<file path="config.mk">
export PLATFORM = ihp-sg13g2
export DESIGN_NAME = tile_scheduler
export DESIGN_NICKNAME = d
export VERILOG_FILES = /design/src/rtl/tile_scheduler_pkg.sv /design/src/rtl/tile_axis_cnt.sv /design/src/rtl/tile_scheduler.sv
export SDC_FILE = /design/constraint.sdc
export NUM_CORES = 1
export LEC_CHECK = 0
export BUFFER_PORTS_ARGS = -buffer_cell sg13g2_buf_2
export CORE_ASPECT_RATIO = 0.6
export CORE_MARGIN = 20
export CORE_UTILIZATION = 54
export CTS_CLUSTER_DIAMETER = 120
export DETAILED_ROUTE_END_ITERATION = 16
export GPL_TIMING_DRIVEN = 0
export PLACE_DENSITY = 0.85
export SETUP_SLACK_MARGIN = 0.02
export SLEW_MARGIN = 5
export SYNTH_ARGS = -nofsm -noshare
export SYNTH_HDL_FRONTEND = slang
export SYNTH_SLANG_ARGS = --single-unit
</file>
<file path="constraint.sdc">
create_clock -name clk -period 6.4 [get_ports clk]
set_clock_uncertainty 0.1 [all_clocks]
set_input_delay 0.96 -clock clk [delete_from_list [all_inputs] [get_ports clk]]
set_output_delay 0.96 -clock clk [all_outputs]
set_load 0.005 [all_outputs]
</file>
<file path="src/rtl/tile_scheduler_pkg.sv">
// tile_scheduler_pkg: shared controller types for the layer tile sequencer.
// Holds layer-type codes, the scheduler state enum and the tile descriptor struct.
package tile_scheduler_pkg;
    localparam int SCHED_N_W = 16;
    localparam int SCHED_C_W = 8;

    typedef enum logic [1:0] {
        POINTWISE = 2'd0,
        DEPTHWISE = 2'd1,
        STANDARD  = 2'd2,
        LINEAR    = 2'd3
    } layer_type_t;

    typedef enum logic [2:0] {
        IDLE,
        CHECK,
        ISSUE,
        WAIT,
        DONE
    } sched_state_t;

    typedef struct packed {
        logic [SCHED_C_W-1:0] d_base;
        logic [SCHED_C_W-1:0] k_base;
        logic [SCHED_N_W-1:0] n_base;
        logic [SCHED_C_W-1:0] d_size;
        logic [SCHED_C_W-1:0] k_size;
        logic [SCHED_N_W-1:0] n_size;
        logic                 first_d;
        logic                 last_d;
    } tile_desc_t;
endpackage

</file>
<file path="src/rtl/tile_axis_cnt.sv">
// tile_axis_cnt: one tiling axis - base index, remainder-clipped size and wrap flag.
// Ports: clk, rst (sync, active-high), clr (zero base), adv (step or wrap base),
//        step/limit (tile size, axis extent), base/size (current tile), wrap (last tile on axis).
module tile_axis_cnt #(
    parameter int W = 8
) (
    input  logic         clk,
    input  logic         rst,
    input  logic         clr,
    input  logic         adv,
    input  logic [W-1:0] step,
    input  logic [W-1:0] limit,
    output logic [W-1:0] base,
    output logic [W-1:0] size,
    output logic         wrap
);
    logic [W:0]   sum;
    logic [W-1:0] rem;

    // One extra bit so base+step near the top of the range cannot alias back.
    assign sum  = {1'b0, base} + {1'b0, step};
    assign wrap = sum >= {1'b0, limit};
    assign rem  = limit - base;
    assign size = (rem < step) ? rem : step;

    always_ff @(posedge clk) begin
        if (rst || clr)
            base <= '0;
        else if (adv)
            base <= wrap ? '0 : sum[W-1:0];
    end
endmodule

</file>
<file path="src/rtl/tile_scheduler.sv">
// tile_scheduler: walks the (n, k, d) tile space of a layer, issuing one descriptor at a time.
// Ports: clk, rst (sync, active-high); start + layer config (layer_type, in_C, out_C, total_n,
//        tile_D, tile_K, tile_n) latched on start; busy; tile_valid/tile_ready handshake with
//        descriptor (d/k/n base and size, first_d, last_d); tile_done from launcher;
//        layer_done pulse; sticky cfg_err.
module tile_scheduler
    import tile_scheduler_pkg::*;
#(
    parameter int N_W = SCHED_N_W,
    parameter int C_W = SCHED_C_W
) (
    input  logic           clk,
    input  logic           rst,
    input  logic           start,
    input  logic [1:0]     layer_type,
    input  logic [C_W-1:0] in_C,
    input  logic [C_W-1:0] out_C,
    input  logic [N_W-1:0] total_n,
    input  logic [C_W-1:0] tile_D,
    input  logic [C_W-1:0] tile_K,
    input  logic [31:0]    tile_n,
    output logic           busy,
    output logic           tile_valid,
    input  logic           tile_ready,
    output logic [C_W-1:0] d_base,
    output logic [C_W-1:0] k_base,
    output logic [N_W-1:0] n_base,
    output logic [C_W-1:0] d_size,
    output logic [C_W-1:0] k_size,
    output logic [N_W-1:0] n_size,
    output logic           first_d,
    output logic           last_d,
    input  logic           tile_done,
    output logic           layer_done,
    output logic           cfg_err
);
    sched_state_t   state, next;
    layer_type_t    lt_q;
    logic [C_W-1:0] in_c_q, out_c_q, tile_d_q, tile_k_q;
    logic [N_W-1:0] total_n_q, tile_n_q, tn_sat, tn_eff;
    logic [C_W-1:0] d_b, d_s, k_b, k_s;
    logic [N_W-1:0] n_b, n_s;
    logic           d_wrap, k_wrap, n_wrap, d_wrap_e, dw, cfg_bad, accept, done_ev, last;
    tile_desc_t     desc;

    // Oversized tile_n saturates; PW needs groups of 4 spatial positions.
    assign tn_sat = |tile_n[31:N_W] ? '1 : tile_n[N_W-1:0];
    assign tn_eff = (layer_type == POINTWISE) ? {tn_sat[N_W-1:2], 2'b00} : tn_sat;

    assign accept   = (state == IDLE) && start;
    assign dw       = (lt_q == DEPTHWISE);
    assign d_wrap_e = dw || d_wrap;
    assign done_ev  = (state == WAIT) && tile_done;
    assign last     = d_wrap_e && k_wrap && n_wrap;
    // tile_D is irrelevant for DW because the d loop follows k.
    assign cfg_bad  = (in_c_q == '0) || (out_c_q == '0) || (total_n_q == '0) ||
                      (tile_k_q == '0) || (tile_n_q == '0) || (!dw && tile_d_q == '0);

    always_ff @(posedge clk) begin
        if (rst) begin
            lt_q      <= POINTWISE;
            in_c_q    <= '0;
            out_c_q   <= '0;
            total_n_q <= '0;
            tile_d_q  <= '0;
            tile_k_q  <= '0;
            tile_n_q  <= '0;
        end else if (accept) begin
            lt_q      <= layer_type_t'(layer_type);
            in_c_q    <= in_C;
            out_c_q   <= out_C;
            total_n_q <= total_n;
            tile_d_q  <= tile_D;
            tile_k_q  <= tile_K;
            tile_n_q  <= tn_eff;
        end
    end

    always_ff @(posedge clk) begin
        if (rst || accept)
            cfg_err <= 1'b0;
        else if (state == CHECK && cfg_bad)
            cfg_err <= 1'b1;
    end

    always_ff @(posedge clk) begin
        if (rst)
            state <= IDLE;
        else
            state <= next;
    end

    always_comb begin
        next       = state;
        busy       = (state != IDLE);
        tile_valid = (state == ISSUE);
        layer_done = (state == DONE);
        case (state)
            IDLE:    if (start) next = CHECK;
            CHECK:   next = cfg_bad ? DONE : ISSUE;
            ISSUE:   if (tile_ready) next = WAIT;
            WAIT:    if (tile_done) next = last ? DONE : ISSUE;
            DONE:    next = IDLE;
            default: next = IDLE;
        endcase
    end

    tile_axis_cnt #(.W(C_W)) u_d (
        .clk(clk), .rst(rst), .clr(state == CHECK), .adv(done_ev),
        .step(tile_d_q), .limit(in_c_q), .base(d_b), .size(d_s), .wrap(d_wrap)
    );

    tile_axis_cnt #(.W(C_W)) u_k (
        .clk(clk), .rst(rst), .clr(state == CHECK), .adv(done_ev && d_wrap_e),
        .step(tile_k_q), .limit(out_c_q), .base(k_b), .size(k_s), .wrap(k_wrap)
    );

    tile_axis_cnt #(.W(N_W)) u_n (
        .clk(clk), .rst(rst), .clr(state == CHECK), .adv(done_ev && d_wrap_e && k_wrap),
        .step(tile_n_q), .limit(total_n_q), .base(n_b), .size(n_s), .wrap(n_wrap)
    );

    // Descriptor comes straight from the base registers, which only move in WAIT,
    // so it is stable for the whole ISSUE phase; it reads as zero otherwise.
    always_comb begin
        desc = '0;
        if (tile_valid) begin
            desc.d_base  = dw ? k_b : d_b;
            desc.k_base  = k_b;
            desc.n_base  = n_b;
            desc.d_size  = dw ? k_s : d_s;
            desc.k_size  = k_s;
            desc.n_size  = n_s;
            desc.first_d = dw || (d_b == '0);
            desc.last_d  = d_wrap_e;
        end
    end

    assign d_base  = desc.d_base;
    assign k_base  = desc.k_base;
    assign n_base  = desc.n_base;
    assign d_size  = desc.d_size;
    assign k_size  = desc.k_size;
    assign n_size  = desc.n_size;
    assign first_d = desc.first_d;
    assign last_d  = desc.last_d;
endmodule

</file>
==> results of run 1 <==
-- logic make-up after synthesis --
family                    after synthesis
and+or+nand+nor                       771
AOI/OAI and AO/OA                     409
buffers and inverters                 299
DFF                                   102
xor gates and xnor gates               97
muxes                                  28
other                                   1
-- layout make-up --
type	instances	area (um2)
repair buffers	256	2140
plain buffers	227	2210
clock buffers	17	749
flip-flops and latches	102	5000
tie cells	102	740
multi-input cells	1305	12800
inverters	72	394
fillers	2060	12900
clock inverters	10	54.4
-- through the flow --
step           cells  utilization  power [W]  instance area [um2]  worst slack (ns)
2_1_floorplan   1808            -    0.00199                21100              2.86
3_3_place_gp    1963        0.609    0.00230                22500              2.39
3_5_place_dp    2064        0.629    0.00242                23200              1.59
4_1_cts         2091        0.651    0.00302                24000              1.24
5_1_grt         2091        0.651    0.00320                24000             0.893
6_report        2091        0.651    0.00306                24000              1.15
-- worst max-delay path by stage --
stage	startpoint	endpoint	slack [ns]	depth (start not counted)
global route	u_n.base[1]$_SDFFE_PP0P_	n_size[14]	0.89	25
detailed placement	u_n.base[1]$_SDFFE_PP0P_	n_size[14]	1.59	25
CTS	u_n.base[1]$_SDFFE_PP0P_	n_size[14]	1.24	25
global placement	total_n_q[0]$_SDFFE_PP0P_	n_size[14]	2.39	22
floorplan	total_n_q[0]$_SDFFE_PP0P_	n_size[13]	2.86	21
finish	u_n.base[1]$_SDFFE_PP0P_	n_size[14]	1.15	25
-- layout by cell type (no fill, tap or decap), types with 29 or more instances in the layout --
cell type | synthesis | layout
sg13g2_inv_1 | 71 | 81
sg13g2_nor3_1 | 86 | 86
sg13g2_buf_4 | 37 | 37
sg13g2_nor2_1 | 150 | 150
sg13g2_dfrbpq_1 | 102 | 102
sg13g2_tiehi | 1 | 102
sg13g2_xnor2_1 | 62 | 62
sg13g2_o21ai_1 | 132 | 132
sg13g2_nand3_1 | 46 | 46
sg13g2_buf_1 | 126 | 227
sg13g2_a21oi_1 | 178 | 178
sg13g2_or2_1 | 32 | 32
sg13g2_nand2b_1 | 46 | 46
sg13g2_nor4_1 | 30 | 30
sg13g2_xor2_1 | 35 | 35
sg13g2_nand2_1 | 209 | 209
sg13g2_a22oi_1 | 29 | 29
sg13g2_buf_2 | 53 | 208
sg13g2_and2_1 | 48 | 48
sg13g2_a221oi_1 | 38 | 38
sg13g2_a21o_1 | 30 | 30
-- per-layer routing --
metal / global-route usage / vias to the layer above
Metal1: - / 6494
Metal2: 0.304 / 5939
Metal3: 0.238 / 656
Metal4: 0.00299 / 42
Metal5: 0.00278 / -
-- critical path, stage by stage (launching register included) --
cell,delay (ns)
sg13g2_dfrbpq_1,0.21
sg13g2_buf_8,0.09
sg13g2_buf_1,0.17
sg13g2_nor2b_2,0.16
sg13g2_a221oi_1,0.06
sg13g2_buf_4,0.12
sg13g2_buf_1,0.14
sg13g2_o21ai_1,0.16
sg13g2_buf_8,0.11
sg13g2_buf_1,0.19
sg13g2_a21o_1,0.16
sg13g2_nand4_1,0.18
sg13g2_a221oi_1,0.23
sg13g2_buf_4,0.17
sg13g2_nor3_2,0.05
sg13g2_nor4_2,0.25
sg13g2_nor3_2,0.09
sg13g2_o21ai_1,0.18
sg13g2_xor2_1,0.13
sg13g2_a221oi_1,0.19
sg13g2_buf_4,0.16
sg13g2_buf_8,0.08
sg13g2_buf_1,0.19
sg13g2_o21ai_1,0.10
sg13g2_a21oi_1,0.17
sg13g2_buf_2,0.14
-- power by group --
group / internal [W] / switching [W] / total (W)
sequential: 0.000986 / 0.0000193 / 0.00100
combinational: 0.000565 / 0.000890 / 0.00146
clock: 0.000380 / 0.000214 / 0.000595
-- sequential cells by signal, indices dropped and copies added (netlist names) --
signal     count
tile_n_q      16
total_n_q     16
u_n.base      16
in_c_q         8
out_c_q        8
tile_d_q       8
tile_k_q       8
u_d.base       8
u_k.base       8
state          3
lt_q           2
cfg_err        1
==> summary by stage, run 1 <==
Routing
Dividing the detail-routed wire length by the instance count gives around 28 um. The overall routed net length is slightly below 60 mm. The initial detailed-routing violation count is 1084. The routed design uses between 3 and 4 mm of Metal4 wire.

In the routed design, unresolved DRC markers number 0. The via density per instance is 6.28. The via count of the routed design is 13100. The total routed wire length on the Metal2 layer is 25.2 mm. Before antenna repair, the detailed router went through 5 iterations. In the detailed route, the total length drawn on Metal3 is around 28 mm. The topmost layer with routed signal wires is Metal5.

The count of nets left with antenna violations once routing finished came out at 0.

Clocking
The buffers inserted during post-CTS setup optimization is 0. The CTS tree is built. In this run, CTS created clock tree buffers numbering 17. The number of levels the H-tree was split into is 4. The count of clock tree sinks is about 100. Gates resized during post-CTS repair numbered 0. The clock tree root buffer cell is sg13g2_buf_8. No sink is reached through more buffers than the 2 on the longest clock path.

The CTS clock-pin slew for the worst setup and hold paths is 0.03 ns. The number of buffers added to fix hold violations after cts is 0. Clock latency on the worst-skew pair, taken at its later pin, is between 0.3 and 0.4 ns.

Timing
The transition at the pin with the smallest max-transition slack is 0.373 ns. In this run the tightest slew margin relative to its limit is 0.851. Setup repair after global routing left no endpoint under its margin. The count of endpoints failing hold in the final timing report is 0. Setup violations remaining at the end of the flow were counted as 0. Of the available clock period, the critical path in the final layout requires 0.820. The hold slack is 0.211 ns. The count of final max-slew check failures is 0. The maximum clock rate is 0.190 GHz. The total negative slack for setup checks is 0 ns. The final critical-path required period is approximately 5.3 ns.

The max-fanout violation count was 1.

Outcome
The flow ran to the end, but the final reports show violations. The checks that failed: fanout limit.

Yosys
For this run, the number of Yosys warnings is 1. The share of the synthesized netlist area taken by xor and xnor gates is 0.0691. The share of synthesized area in the top cell type comes to 0.245. The average instance in the mapped netlist occupies ~12 um2. The commonest cells after synthesis are 209 x sg13g2_nand2_1, 178 x sg13g2_a21oi_1, 150 x sg13g2_nor2_1. In the post-synthesis netlist, the biggest area contributors are sg13g2_dfrbpq_1 25%, sg13g2_a21oi_1 7.9%, sg13g2_nand2_1 7.4%. The count of unique library cells instantiated by Yosys is 38. The sequential element share of the synthesized area is 0.245. By area, the combinational part of the netlist is dominated by simple AND/OR/NAND/NOR gates. In this run the cell area of the synthesized design comes to just over 0.02 mm2. Of the total synthesized cell area, the portion taken by AND, OR, NAND and NOR gates is 0.332. The most common flop cell mapped by yosys is sg13g2_dfrbpq_1.

The mux contribution to synthesized area is 0.0249. The total of flip-flops plus latches after synthesis is 102. Summed over all instances, the cell type with the most area after synthesis is sg13g2_dfrbpq_1. The share of the synthesized area in compound gates (AO/OA/AOI/OAI) is 0.201.

The gate count after technology mapping is 1707. The most common cell in the netlist is sg13g2_nand2_1.

Setup path
The worst reg2reg path startpoint is tile_n_q[2]$_SDFFE_PP0P_. At the worst endpoint, the required time is roughly 5.3 ns. For flop-to-flop paths, the worst setup slack is 2.53 ns. The top fanout value on the critical path is 8. The path depth of the worst reg2reg path is 23. The classification of the worst setup path is register to output pin. The arrival time at the worst endpoint is 4.19 ns. The worst register-to-register path ends at u_n.base[7]$_SDFFE_PP0P_. The kind of end point of the critical path is an output pin. The startpoint type of the worst setup path is a register.

Global routing
In the global route stage, overall resource usage came out at 0.135. The initial antenna violation count is 0. The first global-routing pass estimated 87.7 mm of wire. The via count of the first global-routing pass was 12600. Entering global routing, the biggest net connects 17 pins. The total overflow left after global routing is 0.

Floorplanning
The number of core rows is 39. The number of top-level design ports is roughly 160. The core area is 0.0369 mm2.

The die boundary height is 190 um. The area of the die is 0.0554 mm2. The die width is about 290 um. For this configuration, the core starts out at a cell density of 0.552. Across the placement rows, the number of tap cells is 0.

Placement
Routability-driven placement finished with a final weighted congestion of roughly 0.53. The half-perimeter wire length after placement is 48.1 mm. The count of buffers added on input and output ports is 155.

Worst hold path
The worst hold path class is register to register. The critical hold path startpoint is lt_q[0]$_SDFFE_PP0P_. The instance count along the most critical hold path is 2. The path with the worst hold slack has its endpoint at lt_q[0]$_SDFFE_PP0P_.

Pwr
The peak supply drop is 0.00256 V. The power density over cell area is roughly 130 mW/mm2. The cell leakage power is 918 nW.

Job
The number of max-cap violations is 0.

Cells and area
The layout overhead on the synthesized area is 18.0%. In the final layout, the share of cells above drive strength 1 is 0.138. The repair_antennas step left the layout with diodes totalling 0. The final layout net count is around 2200.
(Power assumes the default switching activity.)
==> run 2: changes to the inputs <==
ABC_AREA = 1   (was unset)
PLACE_DENSITY = 0.87   (was 0.85)
clock period = 4.84 ns   (was 6.4 ns; I/O delays follow)
==> run 2 against run 1 <==
Worst hold slack improved by 0.0058 ns. Combinational power increased by 66%. Sequential power increased by 55%. Non-clock buffer count decreased by 225. The run still ends with fanout limit unresolved.
==> summary by stage, run 2 <==
Cells and area
The fraction of final layout cells sized beyond drive strength 1 is 0.159. The number of antenna diodes in the final layout is 0. In the final layout, the registers with the most flip-flops are tile_n_q x16, total_n_q x16, u_n.base x16. Fill cells in the final layout number 1510. The layout overhead on the synthesized area is 20.7%.

Leaving out fill and tap cells, the most frequent cell in the layout is sg13g2_nand2_1. The top cell types in the final layout, fill and taps aside, are 299 x sg13g2_nand2_1, 189 x sg13g2_inv_1, 165 x sg13g2_buf_2. The final layout net count is 1740.

Measured on the finished design, the core utilization comes to 0.668.

Yosys
After synthesis, the cell types taking the most area are sg13g2_dfrbpq_1 32%, sg13g2_nand2_1 14%, sg13g2_nor2_1 7.1%. The most common flop cell mapped by yosys is sg13g2_dfrbpq_1. Of the total synthesized cell area, the portion taken by AND, OR, NAND and NOR gates is 0.339. By area, the combinational part of the netlist is dominated by simple AND/OR/NAND/NOR gates. The cell type with the highest aggregate area in the netlist is sg13g2_dfrbpq_1. Dividing the synthesized area by the synthesized cell count gives about 12 um2. sg13g2_nand2_1 is the most common cell in the netlist. Of the post-synthesis cell area, the dominant cell type holds 0.321. By count the netlist is led by 299 x sg13g2_nand2_1, 179 x sg13g2_inv_1, 152 x sg13g2_nor2_1. After synthesis the cells add up to 0.0156 mm2. The total of flip-flops plus latches after synthesis is between 100 and 150.

For this run, the number of Yosys warnings is 1. The count of unique library cells instantiated by Yosys is 33. Of the synthesized area, sequential elements account for 0.321.

Synthesis handed over a netlist of 1340 instances. The mux contribution to synthesized area is 0. The share of the synthesized area in compound gates (AO/OA/AOI/OAI) is 0.155. The share of the synthesized netlist area taken by xor and xnor gates is 0.0708.

Setup path
The worst setup path is captured at an output pin. The arrival time at the worst endpoint is 3.60 ns. Together, buffers and inverters on the worst path number 6.

The gate family responsible for the most delay along the worst path is simple AND/OR/NAND/NOR gates. The worst reg2reg path startpoint is u_d.base[1]$_SDFFE_PP0P_. The most numerous cell type found on the critical path is sg13g2_nand3_1. The endpoint identified for the worst register-to-register timing path is u_n.base[15]$_SDFFE_PP0P_. The classification of the worst setup path is register to output pin. The number of cells on the worst reg-to-reg path is 26. The delay of the slowest critical-path stage is approximately 0.26 ns.

The worst setup path is launched from a register. In this run the worst path has a maximum fanout of 8. The setup slack on the worst flop-to-flop path is ~1.8 ns.

The worst path required time is between 4 and 5 ns. The slowest stage cell on the critical path is sg13g2_buf_1.

Clocking
The number of buffers created by CTS is 17. Once the clock tree was built, the setup fixing pass inserted 0 buffers. The clock passes through at most 2 buffers. The CTS tree is built. The CTS clock-pin slew for the worst setup and hold paths is 0.03 ns.

Clock tree synthesis selected as its root buffer the cell sg13g2_buf_8. The clock reaches the later pin of the worst-skew pair after roughly 0.30 ns. Clock tree synthesis found a total of 102 sinks. CTS built an H-tree with a depth of 4.

The number of buffers added to fix hold violations after cts is 0. The post-cts gate resize count is 0.

Timing
Setup violations remaining at the end of the flow were counted as 0. At the pin with the least slew margin, the transition time is about 0.38 ns. The max-fanout violation count is 1.

The clock period could shrink to 4.43 ns. The headroom to the max-slew limit is 0.847. Dividing the final minimum period by the clock period gives 0.915. Final hold analysis gives a worst-case slack of ~0.22 ns. The count of final max-slew check failures is 0. Based on the critical path, the design can be clocked at up to approximately 0.23 GHz. The total negative slack for setup checks is 0 ns. The count of endpoints failing hold in the final timing report is 0. Once routing completed, OpenROAD measured the worst setup slack at between 0.4 and 0.5 ns. Setup repair after global routing left no endpoint under its margin.

Routing
The residual antenna-violating net count after detailed routing is 0. The detailed router placed between 9000 and 10000 vias in this run. After detailed routing, the average wire length per cell comes to 26.1 um. The Metal3 routed wirelength is 21.2 mm. For this block, the initial DRC count from the detailed router was 688.

The total routed wire length on the Metal2 layer is 19.5 mm. The final layout contains routed wiring with a total length of about 43 mm. After detailed routing, the number of vias per cell comes to 5.89. The remaining design rule violation count is 0. The total length of routed Metal4 wires is 2.63 mm.

The first-pass iteration count of the detailed router is 5.

Floorplanning
The die width is 259 um. The core region is about 0.028 mm2. The number of core rows is 34. ~160 I/O pins were placed. The initial utilization of the core area, before any placement, comes to 0.554. The floorplan step defined a die boundary enclosing 0.0445 mm2. The die boundary height is 172 um.

The count of inserted tapcells is 0.

Pwr
Power spread over the standard cell area amounts to 252 mW/mm2. The worst-case IR drop observed on VDD is 0.00446 V. Summed over all cells, the static leakage comes to 684 nW.

Placement
Prior to clock tree synthesis, the placed netlist has a worst setup slack of about 0.84 ns. At the end of routability-driven placement, the weighted congestion stood at 0.557. Input and output buffers added on the ports amount to 155. Summed over all nets, the half-perimeter wirelength after detailed placement is ~36 mm.

Job
The number of max-cap violations is 0.

Worst hold path
The worst hold path was traced through 2 stages. The path with the worst hold slack has its endpoint at lt_q[0]$_SDFFE_PP0P_. The worst hold path belongs to the class register to register. The startpoint identified for the worst hold timing path is lt_q[0]$_SDFFE_PP0P_.

Global routing
The first-pass GRT wire length is roughly 65 mm. The total grt overflow is 0. The initial antenna violation count came to 0. The via count of the first global-routing pass is 9420. The pin count of the biggest net entering global routing is 17.

In the global route stage, overall resource usage came out at 0.128.

Outcome
The run finished, with violations left. The final reports fail on fanout limit.
## run 2: changes by cell type after synthesis, moves of 43 or more
cell            before  now
sg13g2_a21oi_1     178  114
sg13g2_nand2_1     209  299
sg13g2_nor3_1       86    9
sg13g2_buf_2        53   10
sg13g2_inv_1        71  179
sg13g2_buf_1       126   39
sg13g2_and2_1       48    1
## run 2: where the power goes
part | switching, W | total, W | internal [W]
clock network | 0.000273 | 0.000775 | 0.000501
registers | 0.000129 | 0.00155 | 0.00142
logic | 0.00157 | 0.00242 | 0.000847
total | 0.00198 | 0.00474 | 0.00276
## run 2: worst min-delay path: cells and delay by family, from the launching register on
family	cells	cell delay [ns]
compound gates	1	0.06
buf+inv	1	0.05
flops	1	0.17
## run 2: cells by family after synthesis
logic type	after synthesis
and+or+nand+nor	654
other	1
buffers and inverters	253
AOI/OAI and AO/OA	254
xor gates and xnor gates	76
DFF	102
## run 2: layout make-up
| cell class | instances | area [um2] | area share |
|---|---|---|---|
| Clock buffer | 17 | 749 | 0.0399 |
| Inverter | 188 | 1050 | 0.0557 |
| Buffer | 65 | 728 | 0.0387 |
| Tie cell | 102 | 740 | 0.0394 |
| Sequential cell | 102 | 5000 | 0.266 |
| Clock inverter | 10 | 54.4 | 0.00290 |
| Timing Repair Buffer | 193 | 1680 | 0.0895 |
| Multi-Input combinational cell | 984 | 8790 | 0.468 |
## run 2: worst max path at each step
stage | start | end | slack [ns] | cells after the start
finish | total_n_q[1]$_SDFFE_PP0P_ | n_size[13] | 0.41 | 30
global route | total_n_q[1]$_SDFFE_PP0P_ | n_size[2] | 0.08 | 28
CTS | total_n_q[1]$_SDFFE_PP0P_ | n_size[13] | 0.49 | 30
detailed placement | total_n_q[1]$_SDFFE_PP0P_ | n_size[13] | 0.84 | 30
global placement | total_n_q[1]$_SDFFE_PP0P_ | n_size[14] | 1.55 | 28
floorplan | total_n_q[1]$_SDFFE_PP0P_ | n_size[14] | 2.06 | 27
## run 2: per-stage QoR
step	total power, W	instances	area [um2]
6_report	0.00474	1661	18800
5_1_grt	0.00502	1661	18800
4_1_cts	0.00467	1661	18800
3_5_place_dp	0.00389	1634	18000
3_3_place_gp	0.00372	1596	17700
2_1_floorplan	0.00315	1441	16300
## run 2: routing by layer
layer / share of wire / global-route usage
Metal2: 0.45 / 0.298
Metal3: 0.49 / 0.222
Metal5: 0.00060 / 0
Metal4: 0.061 / 0.00203
==> run 3: changes to the inputs <==
BUFFER_PORTS_ARGS = -buffer_cell sg13g2_buf_4   (was -buffer_cell sg13g2_buf_2)
==> run 3 against run 2 <==
The flow still finishes with violations (fanout limit). Count of clock-buffer cells in the layout unchanged. Fmax grew 0.90%. Non-clock buffer count is the same. Via count is 0.37% lower. Clock power grew 0.5%. Sequential power about the same. Worst setup slack better by 0.039 ns. Critical path depth down 1. Die area unchanged. Sequential share of layout area fell by 1.1 points. Sequential cell count is the same. Critical endpoint is now n_size[2]. Highest routed layer unchanged.
==> summary by stage, run 3 (synthesis gave the netlist of run 2 again) <==
Outcome
The run finished, with violations left. The final reports fail on fanout limit.

Routing
The wire length per cell after detailed routing is approximately 26 um. The initial detailed-routing violation count is 642. The first-pass iteration count of the detailed router is 7.

After detailed routing, the number of remaining DRC violations is 0. The residual antenna-violating net count after detailed routing is 0. The overall routed net length is 43.8 mm. The routed layout has 9753 vias.

The via density per instance is 5.87.

Global routing
The via count of the first global-routing pass is 9579. Across every metal layer, demand over resource in global routing totals 0.131. Entering global routing, the biggest net connects 17 pins.

The initial antenna violation count is 0. The total grt overflow is 0. The first-pass GRT wire length is 66.5 mm.

Clocking
The number of gates resized after CTS was 0. The number of buffers created by CTS is 17. The clock reaches the later pin of the worst-skew pair after 0.30 ns. The number of hold buffers added after CTS was 0. The number of levels the H-tree was split into is 4. The clock passes through at most 2 buffers.

The CTS clock-pin slew for the worst setup and hold paths is 0.03 ns. The CTS tree is built. The cell sitting at the root of the clock tree is a sg13g2_buf_8. Counting every sink on the clock net gives 102. The number of setup buffers added after CTS is 0.

Pwr
VDD sags by at most around 0.006 V. The cell leakage power is 652 nW. The power density over cell area is 246 mW/mm2.

Setup path
The classification of the worst setup path is register to output pin. The setup check on the worst reg-to-reg path leaves a slack of 1.78 ns. Of all nets on the critical path, the largest fanout is 8. STA classifies the critical path startpoint as a register. The worst path required time is 4.01 ns.

The kind of end point of the critical path is an output pin. On the worst path, the slowest cell contributes a delay of 0.26 ns. Among all stages on the critical path, the largest delay is contributed by sg13g2_buf_1. The most numerous cell type found on the critical path is sg13g2_nand3_1.

The cell family contributing the most delay on the critical path is simple AND/OR/NAND/NOR gates. The number of buffer and inverter instances along the worst setup path is 6. At the worst endpoint, the arrival time is 3.56 ns.

Cells and area
The most frequent standard cell in the layout excluding fill and tap cells is sg13g2_nand2_1. The number of antenna diodes in the final layout is 0. From synthesis to final layout, the design area changed by 26.1%.

In the final layout, the share of cells above drive strength 1 is 0.159. The final layout net count is 1740. At the end of the flow the core is filled with cells to 0.698. In the layout the commonest cells are 299 x sg13g2_nand2_1, 189 x sg13g2_inv_1, 160 x sg13g2_buf_4.

The largest registers in the layout are tile_n_q x16, total_n_q x16, u_n.base x16.

Floorplanning
Measured along the x axis, the die boundary spans 259 um. During I/O placement, the number of pins put on the boundary was 157. The die covers 0.0445 mm2.

The initial standard-cell utilization of the core is 0.554. After floorplanning, the core was sized to cover 0.0281 mm2. The floorplan has 34 rows. The die boundary height is 172 um. During tapcell insertion the tool placed 0 well taps.

Timing
The headroom to the max-slew limit is 0.824. The final critical-path required period is 4.39 ns. The maximum clock rate is 0.228 GHz. The count of final max-slew check failures is 0. The total negative slack for setup checks is 0 ns. Setup repair after global routing left no endpoint under its margin.

The final cycle utilization of the critical path is 0.907. Setup violations remaining at the end of the flow were counted as 0. The count of endpoints failing hold in the final timing report is 0. The max-fanout violation count came to 1.

The transition at the pin with the smallest max-transition slack is 0.441 ns.

Placement
The half-perimeter wire length after placement is 36.8 mm. The number of port buffers is 155. The congestion estimate from routability-driven global placement came to 0.555.

Job
The number of max-cap violations is 0.

Worst hold path
The worst hold path belongs to the class register to register.
[run 3: cell count changes in the layout (fill, tap and decap cells not counted)]
| cell | before | now |
|---|---|---|
| sg13g2_buf_2 | 165 | 10 |
| sg13g2_buf_4 | 5 | 160 |
[run 3: tightest hold or removal path, cell delays in order, from the launching register on]
cell and delay [ns]:
sg13g2_dfrbpq_1 0.18, sg13g2_inv_1 0.04, sg13g2_o21ai_1 0.06
[run 3: through the flow]
step           hold WS (ns)  total power (W)  instance area (um2)  instances  worst slack (ns)
2_1_floorplan         0.178          0.00315                16300       1441              2.06
3_3_place_gp          0.191          0.00379                18600       1596              1.51
3_5_place_dp          0.195          0.00396                18800       1634             0.861
4_1_cts               0.204          0.00476                19600       1661             0.522
5_1_grt               0.237          0.00510                19600       1661             0.135
6_report              0.213          0.00483                19600       1661             0.449
[run 3: power breakdown]
group	total, W	switching [W]	internal [W]
registers	0.00154	0.000125	0.00142
logic	0.00251	0.00160	0.000908
clock network	0.000779	0.000277	0.000501
total	0.00483	0.00200	0.00283
[run 3: path summary, 6_finish.rpt]
| kind | startpoint | endpoint | cells after the start |
|---|---|---|---|
| setup / recovery | total_n_q[1]$_SDFFE_PP0P_ | n_size[2] | 29 |
| hold / removal | lt_q[1]$_SDFFE_PP0P_ | lt_q[1]$_SDFFE_PP0P_ | 2 |
| setup reg to reg | tile_n_q[1]$_SDFFE_PP0P_ | u_n.base[9]$_SDFFE_PP0P_ | 27 |
| hold reg to reg | lt_q[1]$_SDFFE_PP0P_ | lt_q[1]$_SDFFE_PP0P_ | 2 |
[run 3: area by class of cell]
type	count	area (um2)
Inverter	188	1050
Clock inverter	10	54.4
Fill cell	1470	8500
Timing Repair Buffer	193	2530
Tie cell	102	740
Multi-Input combinational cell	984	8790
Buffer	65	728
Sequential cell	102	5000
Clock buffer	17	749
[run 3: metal layers]
metal / track usage / wire, um / up-vias
Metal3: 0.227 / 21300 / 460
Metal5: 0 / 108 / -
Metal2: 0.301 / 19800 / 4412
Metal4: 0.00476 / 2580 / 15
Metal1: - / - / 4866
